===== src/rtl/delay_line_pkg.sv =====
// Shared constants and helpers for the delay_line block.
package delay_line_pkg;

  localparam int unsigned MAX_DEPTH = 64;

  // Bits needed to encode values 0..n-1.
  function automatic int unsigned clog2(input int unsigned n);
    int unsigned r;
    r = 0;
    for (int unsigned i = 0; i < 32; i++) begin
      if ((32'd1 << i) < n) r = i + 1;
    end
    return r;
  endfunction

endpackage


===== src/rtl/delay_line_fill.sv =====
// Fill counter for delay_line: counts ce edges since reset or a delay change
// and reports when the line holds eff valid samples.
module delay_line_fill #(
  parameter int DW = 4
) (
  input  logic          i_clk,
  input  logic          i_reset,
  input  logic          i_ce,
  input  logic [DW-1:0] i_eff,
  output logic          o_primed
);

  logic [DW-1:0] r_dly_q;
  logic [DW-1:0] r_count;
  logic          w_change;

  assign w_change = (i_eff != r_dly_q);

  always_ff @(posedge i_clk) begin
    if (i_reset) begin
      r_dly_q <= '0;
      r_count <= '0;
    end else begin
      r_dly_q <= i_eff;
      if (w_change)
        r_count <= '0;
      else if (i_ce && (r_count < i_eff))
        r_count <= r_count + 1'b1;
    end
  end

  // During a change cycle the count is already stale, so treat it as zero.
  assign o_primed = w_change ? (i_eff == '0) : (r_count >= i_eff);

endmodule


===== src/rtl/delay_line.sv =====
// Runtime-selectable delay line with zero-latency bypass and clamped delay.
// Define DELAY_LINE_PRIMED_EN to build the fill counter; otherwise primed is 1.
module delay_line
  import delay_line_pkg::*;
#(
  parameter int WIDTH = 1,
  parameter int DEPTH = 10,
  parameter int DW    = int'(clog2(unsigned'(DEPTH + 1)))
) (
  input  logic             clk,
  input  logic             reset,
  input  logic             ce,
  input  logic [DW-1:0]    dly,
  input  logic [WIDTH-1:0] d,
  output logic [WIDTH-1:0] q,
  output logic             primed
);

  if (DEPTH < 1 || DEPTH > int'(MAX_DEPTH)) begin : g_bad_depth
    $error("delay_line: DEPTH out of range 1..64");
  end

  localparam logic [DW-1:0] DEPTH_DW = DW'(DEPTH);

  logic [WIDTH-1:0] r_stage [DEPTH];
  logic [DW-1:0]    w_eff;

  assign w_eff = (dly > DEPTH_DW) ? DEPTH_DW : dly;

  always_ff @(posedge clk) begin
    if (reset) begin
      for (int unsigned k = 0; k < DEPTH; k++) r_stage[k] <= '0;
    end else if (ce) begin
      r_stage[0] <= d;
      for (int unsigned k = 1; k < DEPTH; k++) r_stage[k] <= r_stage[k-1];
    end
  end

  // eff=0 passes d straight through; eff=n selects stage n-1.
  always_comb begin
    q = d;
    for (int unsigned k = 0; k < DEPTH; k++) begin
      if (w_eff == DW'(k + 1)) q = r_stage[k];
    end
  end

`ifdef DELAY_LINE_PRIMED_EN
  delay_line_fill #(
    .DW(DW)
  ) u_fill (
    .i_clk    (clk),
    .i_reset  (reset),
    .i_ce     (ce),
    .i_eff    (w_eff),
    .o_primed (primed)
  );
`else
  assign primed = 1'b1;
`endif

endmodule


===== config.mk =====
export PLATFORM = asap7
export DESIGN_NAME = delay_line
export DESIGN_NICKNAME = d
export VERILOG_FILES = /design/src/rtl/delay_line_pkg.sv /design/src/rtl/delay_line_fill.sv /design/src/rtl/delay_line.sv
export SDC_FILE = /design/constraint.sdc
export NUM_CORES = 1
export LEC_CHECK = 0
export ABC_AREA = 1
export BUFFER_PORTS_ARGS = -buffer_cell BUFx2_ASAP7_75t_R
export CELL_PAD_IN_SITES_DETAIL_PLACEMENT = 1
export CELL_PAD_IN_SITES_GLOBAL_PLACEMENT = 1
export CORE_UTILIZATION = 40
export CORNER = WC
export DETAILED_ROUTE_END_ITERATION = 8
export PLACE_DENSITY = 0.83
export SLEW_MARGIN = 20
export SYNTH_ARGS = -nofsm -noshare
export SYNTH_HDL_FRONTEND = slang
export SYNTH_SLANG_ARGS = --single-unit

===== constraint.sdc =====
# times in ps, capacitances in fF
create_clock -name clk -period 260 [get_ports clk]
set_input_delay 13 -clock clk [delete_from_list [all_inputs] [get_ports clk]]
set_output_delay 13 -clock clk [all_outputs]
set_load 2 [all_outputs]

# == After elaboration in Yosys (flattened, before gate mapping) ==
# Memories as Yosys holds them, arrays and structs flattened.
# Index checks and enable logic that the tools add are counted.
# op_classes
order_cmp,1
muxes,26
n_bitwise,10
eq_ne,10
# op_table
op,count
$mux W1,25
$eq A4 B3 Y1 const B,4
$eq A4 B4 Y1 const B,3
$or A1 B1 Y1,10
$eq A4 B2 Y1 const B,2
$eq A4 B1 Y1 const B,1
$gt A4 B4 Y1 const B,1
$mux W4,1
# word_totals
ramBits,10
n_memories,1
ff_bits,0
inputBits,8
# mem_list
name,depth,word_bits,rd,rd_ports_with_merged_regs,wr,line,rtl
r_stage,10,1,10,0,10,delay_line.sv:25,logic [WIDTH-1:0] r_stage [DEPTH];

# == Longest topological paths before layout ==
# Gate-level depths: netlist of run 1.
# depth
depth_word,13
depth_mapped,11

# == Worst setup path before layout of run 1 ==
# OpenSTA, ideal clock, no wires.
# synth_timing
path_type,input to output
from,input dly[3]
to,output q
stages,11
path_slack_ps,-0.5
arrival_time_ps,247.5
required_ps,247.0
n_path_buf,1
cell_sequence,BUFx6f -> AOI21x1 -> NAND2x1 -> OAI21x1 -> OAI21x1 -> OAI21x1 -> AOI21x1 -> AOI21x1 -> AOI21x1 -> OAI21x1 -> AOI21x1
# synth_between
elab_chain_cells,13
word_cells_on_any_way,22
classes_between,order compare (1); eq/ne (10); mux (11)
# synth_rtl
item,line,rtl
"start, declared",delay_line.sv:13,"input logic [DW-1:0] dly,"
$gt A4 B4 Y1,delay_line.sv:28,assign w_eff = (dly > DEPTH_DW) ? DEPTH_DW : dly;
$mux W4 *,delay_line.sv:28,
$eq A4 B1 Y1,delay_line.sv:43,if (w_eff == DW'(k + 1)) q = r_stage[k];
$mux W1 (9 in series),delay_line.sv:43,
$mux W1 *,delay_line.sv:43,
"end, declared",delay_line.sv:15,"output logic [WIDTH-1:0] q,"
# Mark *: on every way between the ends. The rest lies on a longest branch, timed or not.

==> results of run 1 <==
-- power by group through the flow --
| stage | clock network, mW | registers, mW | logic [mW] |
|---|---|---|---|
| 2_1_floorplan | 0 | 0.0379 | 0.00972 |
| 3_3_place_gp | 0 | 0.0380 | 0.0154 |
| 3_5_place_dp | 0 | 0.0380 | 0.0158 |
| 4_1_cts | 0.0206 | 0.0367 | 0.0163 |
| 5_1_grt | 0.0219 | 0.0367 | 0.0171 |
| 6_report | 0.0203 | 0.0367 | 0.0162 |
-- cells in the final DEF (no fill, tap or decap) --
| cell | Yosys | final |
|---|---|---|
| NAND2x1_ASAP7_75t_R | 2 | 2 |
| AND2x2_ASAP7_75t_R | 2 | 2 |
| AO21x1_ASAP7_75t_R | 1 | 1 |
| NOR2x1_ASAP7_75t_R | 6 | 6 |
| BUFx2_ASAP7_75t_R | 1 | 28 |
| OAI21x1_ASAP7_75t_R | 4 | 4 |
| INVx2_ASAP7_75t_R | 2 | 3 |
| INVx1_ASAP7_75t_R | 15 | 14 |
| AOI21x1_ASAP7_75t_R | 6 | 6 |
| AND3x1_ASAP7_75t_R | 2 | 2 |
| TIEHIx1_ASAP7_75t_R | 1 | 1 |
| OR4x1_ASAP7_75t_R | 3 | 3 |
| NOR2x2_ASAP7_75t_R | 1 | 1 |
| AND3x2_ASAP7_75t_R | 1 | 1 |
| AO32x2_ASAP7_75t_R | 1 | 1 |
| OR3x4_ASAP7_75t_R | 1 | 1 |
| BUFx3_ASAP7_75t_R | 0 | 1 |
| AO22x1_ASAP7_75t_R | 10 | 10 |
| OA211x2_ASAP7_75t_R | 2 | 2 |
| OR3x1_ASAP7_75t_R | 1 | 1 |
| DFFHQNx1_ASAP7_75t_R | 10 | 10 |
-- worst min-delay path by stage --
| stage | startpoint | endpoint |
|---|---|---|
| 6_report | d | r_stage[0][0] |
| 5_1_grt | d | r_stage[0][0] |
| 4_1_cts | d | r_stage[0][0] |
| 3_5_place_dp | d | r_stage[0][0] |
| 3_3_place_gp | d | r_stage[0][0] |
| 2_1_floorplan | d | r_stage[0][0] |
-- area by class of cell --
| type | count | area, sq um | area share |
|---|---|---|---|
| Clock buffer | 3 | 0.2187 | 0.01892 |
| Inverter | 17 | 0.7873 | 0.06810 |
| Multi-Input combinational cell | 43 | 4.753 | 0.4111 |
| Sequential cell | 10 | 2.916 | 0.2522 |
| Tap cell | 32 | 0.9331 | 0.08071 |
| Tie cell | 1 | 0.04374 | 0.003783 |
| Timing Repair Buffer | 26 | 1.910 | 0.1652 |
-- metrics by stage --
stage	TNS (ps)	cells	setup WS [ps]
after floorplan	0	73	0.4557
after global routing	-101.5	132	-101.5
final	-81.42	132	-81.42
after CTS	-85.71	131	-85.71
after global placement	-46.84	126	-46.84
after detailed placement	-56.28	126	-56.28
-- kinds of logic after synthesis --
family | after synthesis
flip-flops | 10
AND/OR/NAND/NOR | 19
other | 1
buffers and inverters | 19
AO/OA/AOI/OAI | 24
-- tightest hold or removal path: cells and delay by family --
kind,cells,cell delay (ps)
AOI/OAI and AO/OA,1,29
buffers and inverters,2,53
-- routing by layer --
layer / vias to the layer above / global-route usage / share of wire
M1: 301 / - / -
M2: 353 / 0.1008 / 0.39
M3: 19 / 0.1122 / 0.50
M4: 7 / 0.01456 / 0.061
M5: 0 / 0.03181 / 0.037
M6: 0 / 0 / 0
M7: - / 0 / 0
-- timing repair --
| action | in CTS | in global routing |
|---|---|---|
| gates resized for setup | 1 | 1 |
| gates cloned | 0 | 0 |
| hold buffers | 1 | 0 |
| setup endpoints to repair | 1 | 1 |
| pin swaps | 1 | 0 |
| setup buffers | 1 | 1 |
| hold endpoints to repair | 1 | 0 |
==> insert_results.sql, run 1 <==
INSERT INTO impl_metrics (metric_group, metric, value, unit) VALUES
('clocking', 'clock_latency', '57', 'ps'),
('clocking', 'clock_h_tree_levels', '1', ''),
('worst_hold_path', 'whs_path_depth', '3', ''),
('finish', 'finalCoreUtilization', '0.5831', ''),
('clocking', 'clock-sinks', '10', ''),
('global_route', 'overflow_after_grt', '0', ''),
('synthesis', 'netlist_area', '8.704', 'sq um'),
('setup_path', 'crit_path_cell_trace', 'INVx2 -> NAND2x1 -> AND2x2 -> AOI21x1 -> AOI21x1 -> AOI21x1 -> OAI21x1 -> AOI21x1 -> BUFx3', ''),
('finish', 'final_nets', '110', ''),
('setup_path', 'critical-path-top-delay-family', 'compound AO/OA/AOI/OAI gates', ''),
('synthesis', 'synth_fa_ha_area_frac', '0', ''),
('pwr', 'max-vdd-ir-drop', '0.001796', 'V'),
('sta', 'hold_ws', '16.44', 'ps'),
('clocking', 'clkSlewWorstSetupHoldPaths', '27', 'ps'),
('placement', 'routabilityCongestion', '0.4687', ''),
('setup_path', 'crit_path_max_fo', '2', ''),
('synthesis', 'flops_latches_synth', '10', ''),
('pwr', 'switching_power', '0.01975', 'mW'),
('floorplanning', 'die-area', '44.41', 'sq um'),
('finish', 'fill_cells', '172', ''),
('global_route', 'grt_pass1_wl', '293', 'um'),
('finish', 'registers.top_by_ff_count', 'r_stage', ''),
('pwr', 'p_per_area', '6327', 'nW/um^2'),
('global_route', 'grt_start_max_net_pins', '11', ''),
('pwr', 'seq_power_share', '0.502', ''),
('clocking', 'clock_tree_from_tritoncts', 'done', ''),
('drt', 'wl_per_cell', '1.235', 'um'),
('sta', 'fin_crit_sh', '1.313', ''),
('placement', 'hpwlAfterDp', '138.2', 'um'),
('clocking', 'max-clock-path-buffers', '2', ''),
('run_status', 'failed_checks', 'setup timing', ''),
('synthesis', 'yosysUniqueCellTypes', '21', ''),
('synthesis', 'compound_cell_area_share_of_the_yosys_netlist', '0.3367', ''),
('pwr', 'power_switching_share', '0.2700', ''),
('sta', 'final-max-slew-violation-count', '0', ''),
('placement', 'place.port_buffers', '8', ''),
('sta', 'final_critical_path_setup_slack', '-81.42', 'ps'),
('synthesis', 'netlist.area_leader.share', '0.3350', ''),
('setup_path', 'worstSetupStartpointType', 'flop', ''),
('setup_path', 'cpPeakStageDelay', '82', 'ps'),
('clocking', 'root_buffer', 'BUFx2_ASAP7_75t_R', ''),
('synthesis', 'post_synth.cell_area_avg', '0.1192', 'sq um'),
('pwr', 'clock_network_fraction_of_design_power', '0.277', ''),
('floorplanning', 'start_util', '0.4390', ''),
('setup_path', 'critical_path_class', 'reg2out', ''),
('drt', 'wl_m4', '10', 'um'),
('setup_path', 'r2r-start', 'r_stage[0][2]', ''),
('run_status', 'run_status', 'finished, violations left', ''),
('drt', 'wl_m2', '64', 'um'),
('finish', 'antenna_cells', '0', ''),
('floorplanning', 'design.portCount', '10', ''),
('setup_path', 'startpoint', 'r_stage[0][2]', ''),
('pwr', 'power.share.combinational', '0.221', ''),
('drt', 'finalWirelength', '163', 'um'),
('sta', 'final-setup-viol-count', '1', ''),
('setup_path', 'cell_seen_most_often_among_critical_path_stages', 'AOI21x1_ASAP7_75t_R', ''),
('drt', 'routed_length_on_m3', '81', 'um'),
('finish', 'finish.instance_area', '11.56', 'sq um'),
('drt', 'post-route-drc-count', '0', ''),
('job', 'max_cap_violations', '0', ''),
('sta', 'hold_viol_final', '0', ''),
('synthesis', 'syn-num-nets', '81', ''),
('sta', 'max_slew_margin', '0.7527', ''),
('setup_path', 'cp_data_required_time', '247', 'ps'),
('sta', 'final_worst_path_period_need', '341.4', 'ps'),
('finish', 'flow.area_growth_from_synthesis', '32.83', '%'),
('pwr', 'p_leak', '123.9', 'nW'),
('setup_path', 'critical-path-slowest-cell', 'DFFHQNx1_ASAP7_75t_R', ''),
('worst_hold_path', 'hold_class', 'in2reg', ''),
('finish', 'top_registers', 'r_stage (10)', ''),
('sta', 'max_freq', '2929', 'MHz');
No activity file was read; power rests on OpenSTA's default activity.
==> run 2, diff against run 1 <==
- clock period: 260 -> 400 ps (I/O delays scaled with it)
==> insert_results.sql, run 2 (synthesis results as in run 1) <==
INSERT INTO impl_metrics (metric_group, metric, value, unit) VALUES
('sta', 'max_freq', '2836', 'MHz'),
('setup_path', 'worstSetupStartpointType', 'flop', ''),
('sta', 'hold_viol_final', '0', ''),
('clocking', 'cts_inserted_buffers', '3', ''),
('setup_path', 'cell_seen_most_often_among_critical_path_stages', 'AOI21x1_ASAP7_75t_R', ''),
('clocking', 'clock_latency', '57', 'ps'),
('drt', 'dr_pass1_iterations', '4', ''),
('drt', 'ant_nets', '0', ''),
('sta', 'hold_ws', '22.33', 'ps'),
('sta', 'final_critical_path_setup_slack', '47.38', 'ps'),
('drt', 'post-route-drc-count', '0', ''),
('sta', 'fin_crit_sh', '0.8815', ''),
('finish', 'fin_cells', '115', ''),
('drt', 'wl_m2', '64', 'um'),
('sta', 'clock_skew', '3.363', 'ps'),
('setup_path', 'cpPeakStageDelay', '76', 'ps'),
('floorplanning', 'core_region_area', '19.83', 'sq um'),
('sta', 'grt_setup_unrepaired', 'false', ''),
('finish', 'registers.top_by_ff_count', 'r_stage', ''),
('placement', 'routabilityCongestion', '0.4726', ''),
('global_route', 'overflow_after_grt', '0', ''),
('sta', 'final-max-slew-violation-count', '0', ''),
('setup_path', 'critical-path-top-delay-family', 'compound AO/OA/AOI/OAI gates', ''),
('drt', 'detail_route.vias_per_cell', '5.470', ''),
('placement', 'hpwlAfterDp', '112', 'um'),
('placement', 'post-place-cells', '111', ''),
('setup_path', 'critical-path-slowest-cell', 'DFFHQNx1_ASAP7_75t_R', ''),
('setup_path', 'crit_path_max_fo', '3', ''),
('sta', 'max_slew_margin', '0.7556', ''),
('sta', 'max_slew.worst_pin.slew', '78.22', 'ps'),
('setup_path', 'critical_path_class', 'reg2out', ''),
('floorplanning', 'start_util', '0.4390', ''),
('sta', 'final_worst_path_period_need', '352.6', 'ps'),
('pwr', 'seq_power_share', '0.524', ''),
('drt', 'via_count', '629', ''),
('pwr', 'internal_power', '0.03319', 'mW'),
('placement', 'place.port_buffers', '8', ''),
('floorplanning', 'chipWidth', '6.664', 'um'),
('pwr', 'total_power', '0.04554', 'mW'),
('clocking', 'clock-sinks', '10', ''),
('placement', 'dpl-instance-area', '10.00', 'sq um'),
('finish', 'layout_common_cells', '15 x INVx1_ASAP7_75t_R, 12 x BUFx2_ASAP7_75t_R, 10 x AO22x1_ASAP7_75t_R, 10 x DFFHQNx1_ASAP7_75t_R', ''),
('global_route', 'grt_pass1_wl', '242', 'um'),
('finish', 'largest_reg_flops', '10', ''),
('pwr', 'max-vdd-ir-drop', '0.001219', 'V'),
('drt', 'routed_length_on_m3', '60', 'um'),
('clocking', 'root_buffer', 'BUFx2_ASAP7_75t_R', ''),
('finish', 'finish.instance_area', '10.29', 'sq um'),
('worst_hold_path', 'hold_class', 'in2reg', ''),
('pwr', 'clock_network_fraction_of_design_power', '0.288', ''),
('finish', 'drive_above_1_share', '0.2651', ''),
('setup_path', 'worstPathArrival', '333', 'ps'),
('setup_path', 'endpoint_kind', 'output pin', ''),
('floorplanning', 'num_rows', '16', ''),
('drt', 'wl_m4', '10', 'um'),
('drt', 'drtIter0Drc', '20', ''),
('finish', 'mostFrequentLayoutCell', 'INVx1_ASAP7_75t_R', ''),
('clocking', 'max-clock-path-buffers', '2', ''),
('pwr', 'p_leak', '100.6', 'nW'),
('clocking', 'clock_tree_from_tritoncts', 'done', ''),
('finish', 'top_registers', 'r_stage (10)', ''),
('setup_path', 'crit_buf_inv', '2', ''),
('pwr', 'switching_power', '0.01225', 'mW'),
('clocking', 'clock_h_tree_levels', '1', ''),
('placement', 'dpl_worst_slack', '56.24', 'ps'),
('pwr', 'power.share.combinational', '0.188', ''),
('drt', 'wl_per_cell', '1.226', 'um'),
('clocking', 'clkSlewWorstSetupHoldPaths', '27', 'ps'),
('finish', 'finalCoreUtilization', '0.5191', ''),
('sta', 'setup_total_negative_slack', '0', 'ps'),
('floorplanning', 'die-area', '44.41', 'sq um'),
('job', 'max_cap_violations', '0', ''),
('pwr', 'power_switching_share', '0.2689', ''),
('setup_path', 'cp_data_required_time', '380', 'ps'),
('drt', 'finalWirelength', '141', 'um'),
('setup_path', 'crit_path_cell_trace', 'INVx1 -> NAND2x1 -> AND2x2 -> AOI21x1 -> AOI21x1 -> AOI21x1 -> OAI21x1 -> AOI21x1 -> BUFx2', ''),
('run_status', 'run_status', 'completed', ''),
('sta', 'final-setup-viol-count', '0', ''),
('global_route', 'grt_util_all_layers', '0.04479', ''),
('clocking', 'cts_setup_buffers', '0', ''),
('global_route', 'grt_start_max_net_pins', '11', ''),
('pwr', 'p_per_area', '4424', 'nW/um^2'),
('finish', 'final_nets', '93', ''),
('finish', 'flow.area_growth_from_synthesis', '18.26', '%'),
('finish', 'antenna_cells', '0', ''),
('floorplanning', 'die_height', '6.664', 'um'),
('floorplanning', 'design.portCount', '10', ''),
('global_route', 'via_count_of_the_first_global_routing_pass', '630', '');
-- run 2: what timing repair did --
item                                   CTS  global route
resized for setup                        0             0
setup endpoints to repair                0             0
endpoints found under the hold margin    1             0
hold buffers                             1             0
-- run 2: final cells by class --
| cell class | count | area, sq um |
|---|---|---|
| fillers | 153 | 9.535 |
| clock buffers | 3 | 0.2187 |
| repair buffers | 9 | 0.6561 |
| tie cells | 1 | 0.04374 |
| flip-flops and latches | 10 | 2.916 |
| well taps | 32 | 0.9331 |
| multi-input cells | 43 | 4.753 |
| inverters | 17 | 0.7727 |
-- run 2: power groups by stage --
stage | clock [mW] | sequential, mW | combinational, mW
6_report | 0.0131 | 0.0239 | 0.00855
3_5_place_dp | 0 | 0.0247 | 0.00846
4_1_cts | 0.0133 | 0.0239 | 0.00861
5_1_grt | 0.0141 | 0.0239 | 0.00903
2_1_floorplan | 0 | 0.0247 | 0.00634
3_3_place_gp | 0 | 0.0247 | 0.00838
-- run 2: final timing paths --
kind | from | to | slack [ps] | cells after the start
max | r_stage[0][2] | q | 47 | 9
min | d | r_stage[0][0] | 22 | 3
max reg2reg | r_stage[0][4] | r_stage[0][5] | 233 | 2
min reg2reg | r_stage[0][6] | r_stage[0][7] | 101 | 2
-- run 2: worst register-to-register path, stage delays in order (launching register included) --
cell and delay (ps):
DFFHQNx1_ASAP7_75t_R 88, INVx1_ASAP7_75t_R 24, AO22x1_ASAP7_75t_R 36
-- run 2: layer usage --
| metal | up-vias | GRT usage | part of all wire |
|---|---|---|---|
| M7 | - | 0 | 0 |
| M6 | 0 | 0 | 0 |
| M5 | 0 | 0.03181 | 0.043 |
| M4 | 7 | 0.01748 | 0.071 |
| M3 | 25 | 0.07578 | 0.43 |
| M2 | 330 | 0.09825 | 0.45 |
| M1 | 267 | - | - |
==> run 3, diff against run 2 <==
- CORE_ASPECT_RATIO: not set -> 1.25
- TNS_END_PERCENT: not set -> 100
==> insert_results.sql, run 3 (synthesis results as in run 1) <==
INSERT INTO impl_metrics (metric_group, metric, value, unit) VALUES
('sta', 'clock_skew', '3.762', 'ps'),
('global_route', 'overflow_after_grt', '0', ''),
('sta', 'final-setup-viol-count', '0', ''),
('setup_path', 'worstPathArrival', '334', 'ps'),
('floorplanning', 'start_util', '0.4134', ''),
('drt', 'dr_pass1_iterations', '2', ''),
('finish', 'drive_above_1_share', '0.2738', ''),
('sta', 'fin_crit_sh', '0.8860', ''),
('drt', 'detail_route.vias_per_cell', '5.303', ''),
('floorplanning', 'die-area', '44.53', 'sq um'),
('clocking', 'clock-sinks', '10', ''),
('finish', 'finish.instance_area', '10.59', 'sq um'),
('setup_path', 'cell_seen_most_often_among_critical_path_stages', 'AOI21x1_ASAP7_75t_R', ''),
('clocking', 'clock_tree_from_tritoncts', 'done', ''),
('worst_hold_path', 'hold_class', 'in2reg', ''),
('clocking', 'max-clock-path-buffers', '2', ''),
('sta', 'max_slew.worst_pin.slew', '77.88', 'ps'),
('sta', 'grt_setup_unrepaired', 'false', ''),
('drt', 'post-route-drc-count', '0', ''),
('drt', 'wl_per_cell', '1.066', 'um'),
('sta', 'final-max-slew-violation-count', '0', ''),
('placement', 'routabilityCongestion', '0.4638', ''),
('sta', 'final_worst_path_period_need', '354.4', 'ps'),
('pwr', 'p_leak', '102.5', 'nW'),
('global_route', 'via_count_of_the_first_global_routing_pass', '650', ''),
('drt', 'drtIter0Drc', '6', ''),
('finish', 'flow.area_growth_from_synthesis', '21.61', '%'),
('finish', 'finalCoreUtilization', '0.5028', ''),
('clocking', 'cts_setup_buffers', '0', ''),
('floorplanning', 'core_region_area', '21.05', 'sq um'),
('finish', 'registers.top_by_ff_count', 'r_stage', ''),
('global_route', 'grt_pass1_wl', '242', 'um'),
('sta', 'hold_viol_final', '0', ''),
('setup_path', 'critical_path_class', 'reg2out', ''),
('clocking', 'clock_h_tree_levels', '1', ''),
('drt', 'finalWirelength', '130', 'um'),
('finish', 'top_registers', 'r_stage (10)', ''),
('sta', 'setup_total_negative_slack', '0', 'ps'),
('setup_path', 'crit_path_cell_trace', 'INVx1 -> NAND2x1 -> AND2x2 -> AOI21x1 -> AOI21x1 -> AOI21x1 -> OAI21x1 -> AOI21x1 -> BUFx2', ''),
('finish', 'final_nets', '93', ''),
('drt', 'ant_nets', '0', ''),
('pwr', 'p_per_area', '4693', 'nW/um^2'),
('pwr', 'max-vdd-ir-drop', '0.001048', 'V'),
('finish', 'fill_cells', '163', ''),
('run_status', 'run_status', 'completed', ''),
('setup_path', 'cp_data_required_time', '380', 'ps'),
('placement', 'place.port_buffers', '8', ''),
('global_route', 'grt_util_all_layers', '0.04349', ''),
('job', 'max_cap_violations', '0', ''),
('finish', 'layout_common_cells', '15 x INVx1_ASAP7_75t_R, 12 x BUFx2_ASAP7_75t_R, 10 x AO22x1_ASAP7_75t_R, 10 x DFFHQNx1_ASAP7_75t_R', ''),
('clocking', 'root_buffer', 'BUFx2_ASAP7_75t_R', ''),
('floorplanning', 'chipWidth', '6.172', 'um'),
('setup_path', 'endpoint_kind', 'output pin', ''),
('setup_path', 'critical-path-top-delay-family', 'compound AO/OA/AOI/OAI gates', ''),
('finish', 'largest_reg_flops', '10', ''),
('setup_path', 'crit_buf_inv', '2', ''),
('sta', 'max_freq', '2822', 'MHz'),
('placement', 'dpl-instance-area', '10.18', 'sq um'),
('setup_path', 'cpPeakStageDelay', '76', 'ps'),
('floorplanning', 'num_rows', '19', ''),
('clocking', 'clock_latency', '58', 'ps'),
('global_route', 'grt_start_max_net_pins', '11', ''),
('finish', 'antenna_cells', '0', ''),
('floorplanning', 'design.portCount', '10', ''),
('clocking', 'cts_inserted_buffers', '3', ''),
('clocking', 'cts_resized', '0', ''),
('setup_path', 'worstSetupStartpointType', 'flop', ''),
('sta', 'max_slew_margin', '0.7566', ''),
('finish', 'area_used_by_multi_input_combinational_logic', '4.753', 'sq um'),
('finish', 'mostFrequentLayoutCell', 'INVx1_ASAP7_75t_R', ''),
('placement', 'hpwlAfterDp', '109.5', 'um'),
('finish', 'final-seq-area', '2.916', 'sq um'),
('floorplanning', 'die_height', '7.215', 'um'),
('setup_path', 'crit_path_max_fo', '3', ''),
('clocking', 'clkSlewWorstSetupHoldPaths', '30', 'ps'),
('drt', 'via_count', '647', ''),
('pwr', 'total_power', '0.04967', 'mW'),
('setup_path', 'critical-path-slowest-cell', 'DFFHQNx1_ASAP7_75t_R', '');
## run 3: cell types whose count changed in the layout (fill, tap and decap cells not counted), sizes merged
cell and delta:
BUF +1
## run 3: path summary, 6_finish.rpt
| path | end | from | slack [ps] | cells after the start |
|---|---|---|---|---|
| worst max-delay path | q | r_stage[0][2] | 46 | 9 |
| worst min-delay path | r_stage[0][0] | d | 22 | 3 |
| worst max register to register | r_stage[0][2] | r_stage[0][1] | 232 | 2 |
| worst min register to register | r_stage[0][4] | r_stage[0][3] | 100 | 2 |
## run 3: timing repair
| action | 4_1_cts | 5_1_grt |
|---|---|---|
| hold buffers | 1 | 0 |
| hold endpoints to repair | 1 | 0 |
| setup endpoints to repair | 0 | 0 |
## run 3: layout make-up
type	instances	share of cell area
tap	38	0.1047
tie	1	0.004132
multi-input combinational	43	0.4490
clock buffer	4	0.03168
timing repair buffer	9	0.06198
sequential	10	0.2755
inverter	17	0.07300
## run 3: power by group
| group | internal, mW | switching (mW) | leakage (nW) | total (mW) |
|---|---|---|---|---|
| combinational | 0.00353 | 0.00495 | 72.4 | 0.00855 |
| clock | 0.00950 | 0.00777 | 4.71 | 0.0173 |
| sequential | 0.0236 | 0.000178 | 25.4 | 0.0238 |
| total | 0.0367 | 0.0129 | 102 | 0.0497 |
## run 3: tightest hold or removal path: stages
cell and delay [ps]:
BUFx2_ASAP7_75t_R 23, BUFx2_ASAP7_75t_R 29, AO22x1_ASAP7_75t_R 30
## run 3: metal layers
layer,wire [um],vias up,GRT usage
M6,0,0,0
M3,62,17,0.08181
M5,7,0,0.02753
M1,-,268,-
M7,0,-,0
M2,50,354,0.08378
M4,10,8,0.02209
## run 3: stage by stage
step	hold slack, ps	setup slack [ps]	std cells
floorplan	31.45	125.5	73
global placement	60.88	56.41	117
detailed placement	62.87	56.23	117
CTS	20.62	40.37	122
global route	20.21	23.56	122
finish	21.81	45.59	122
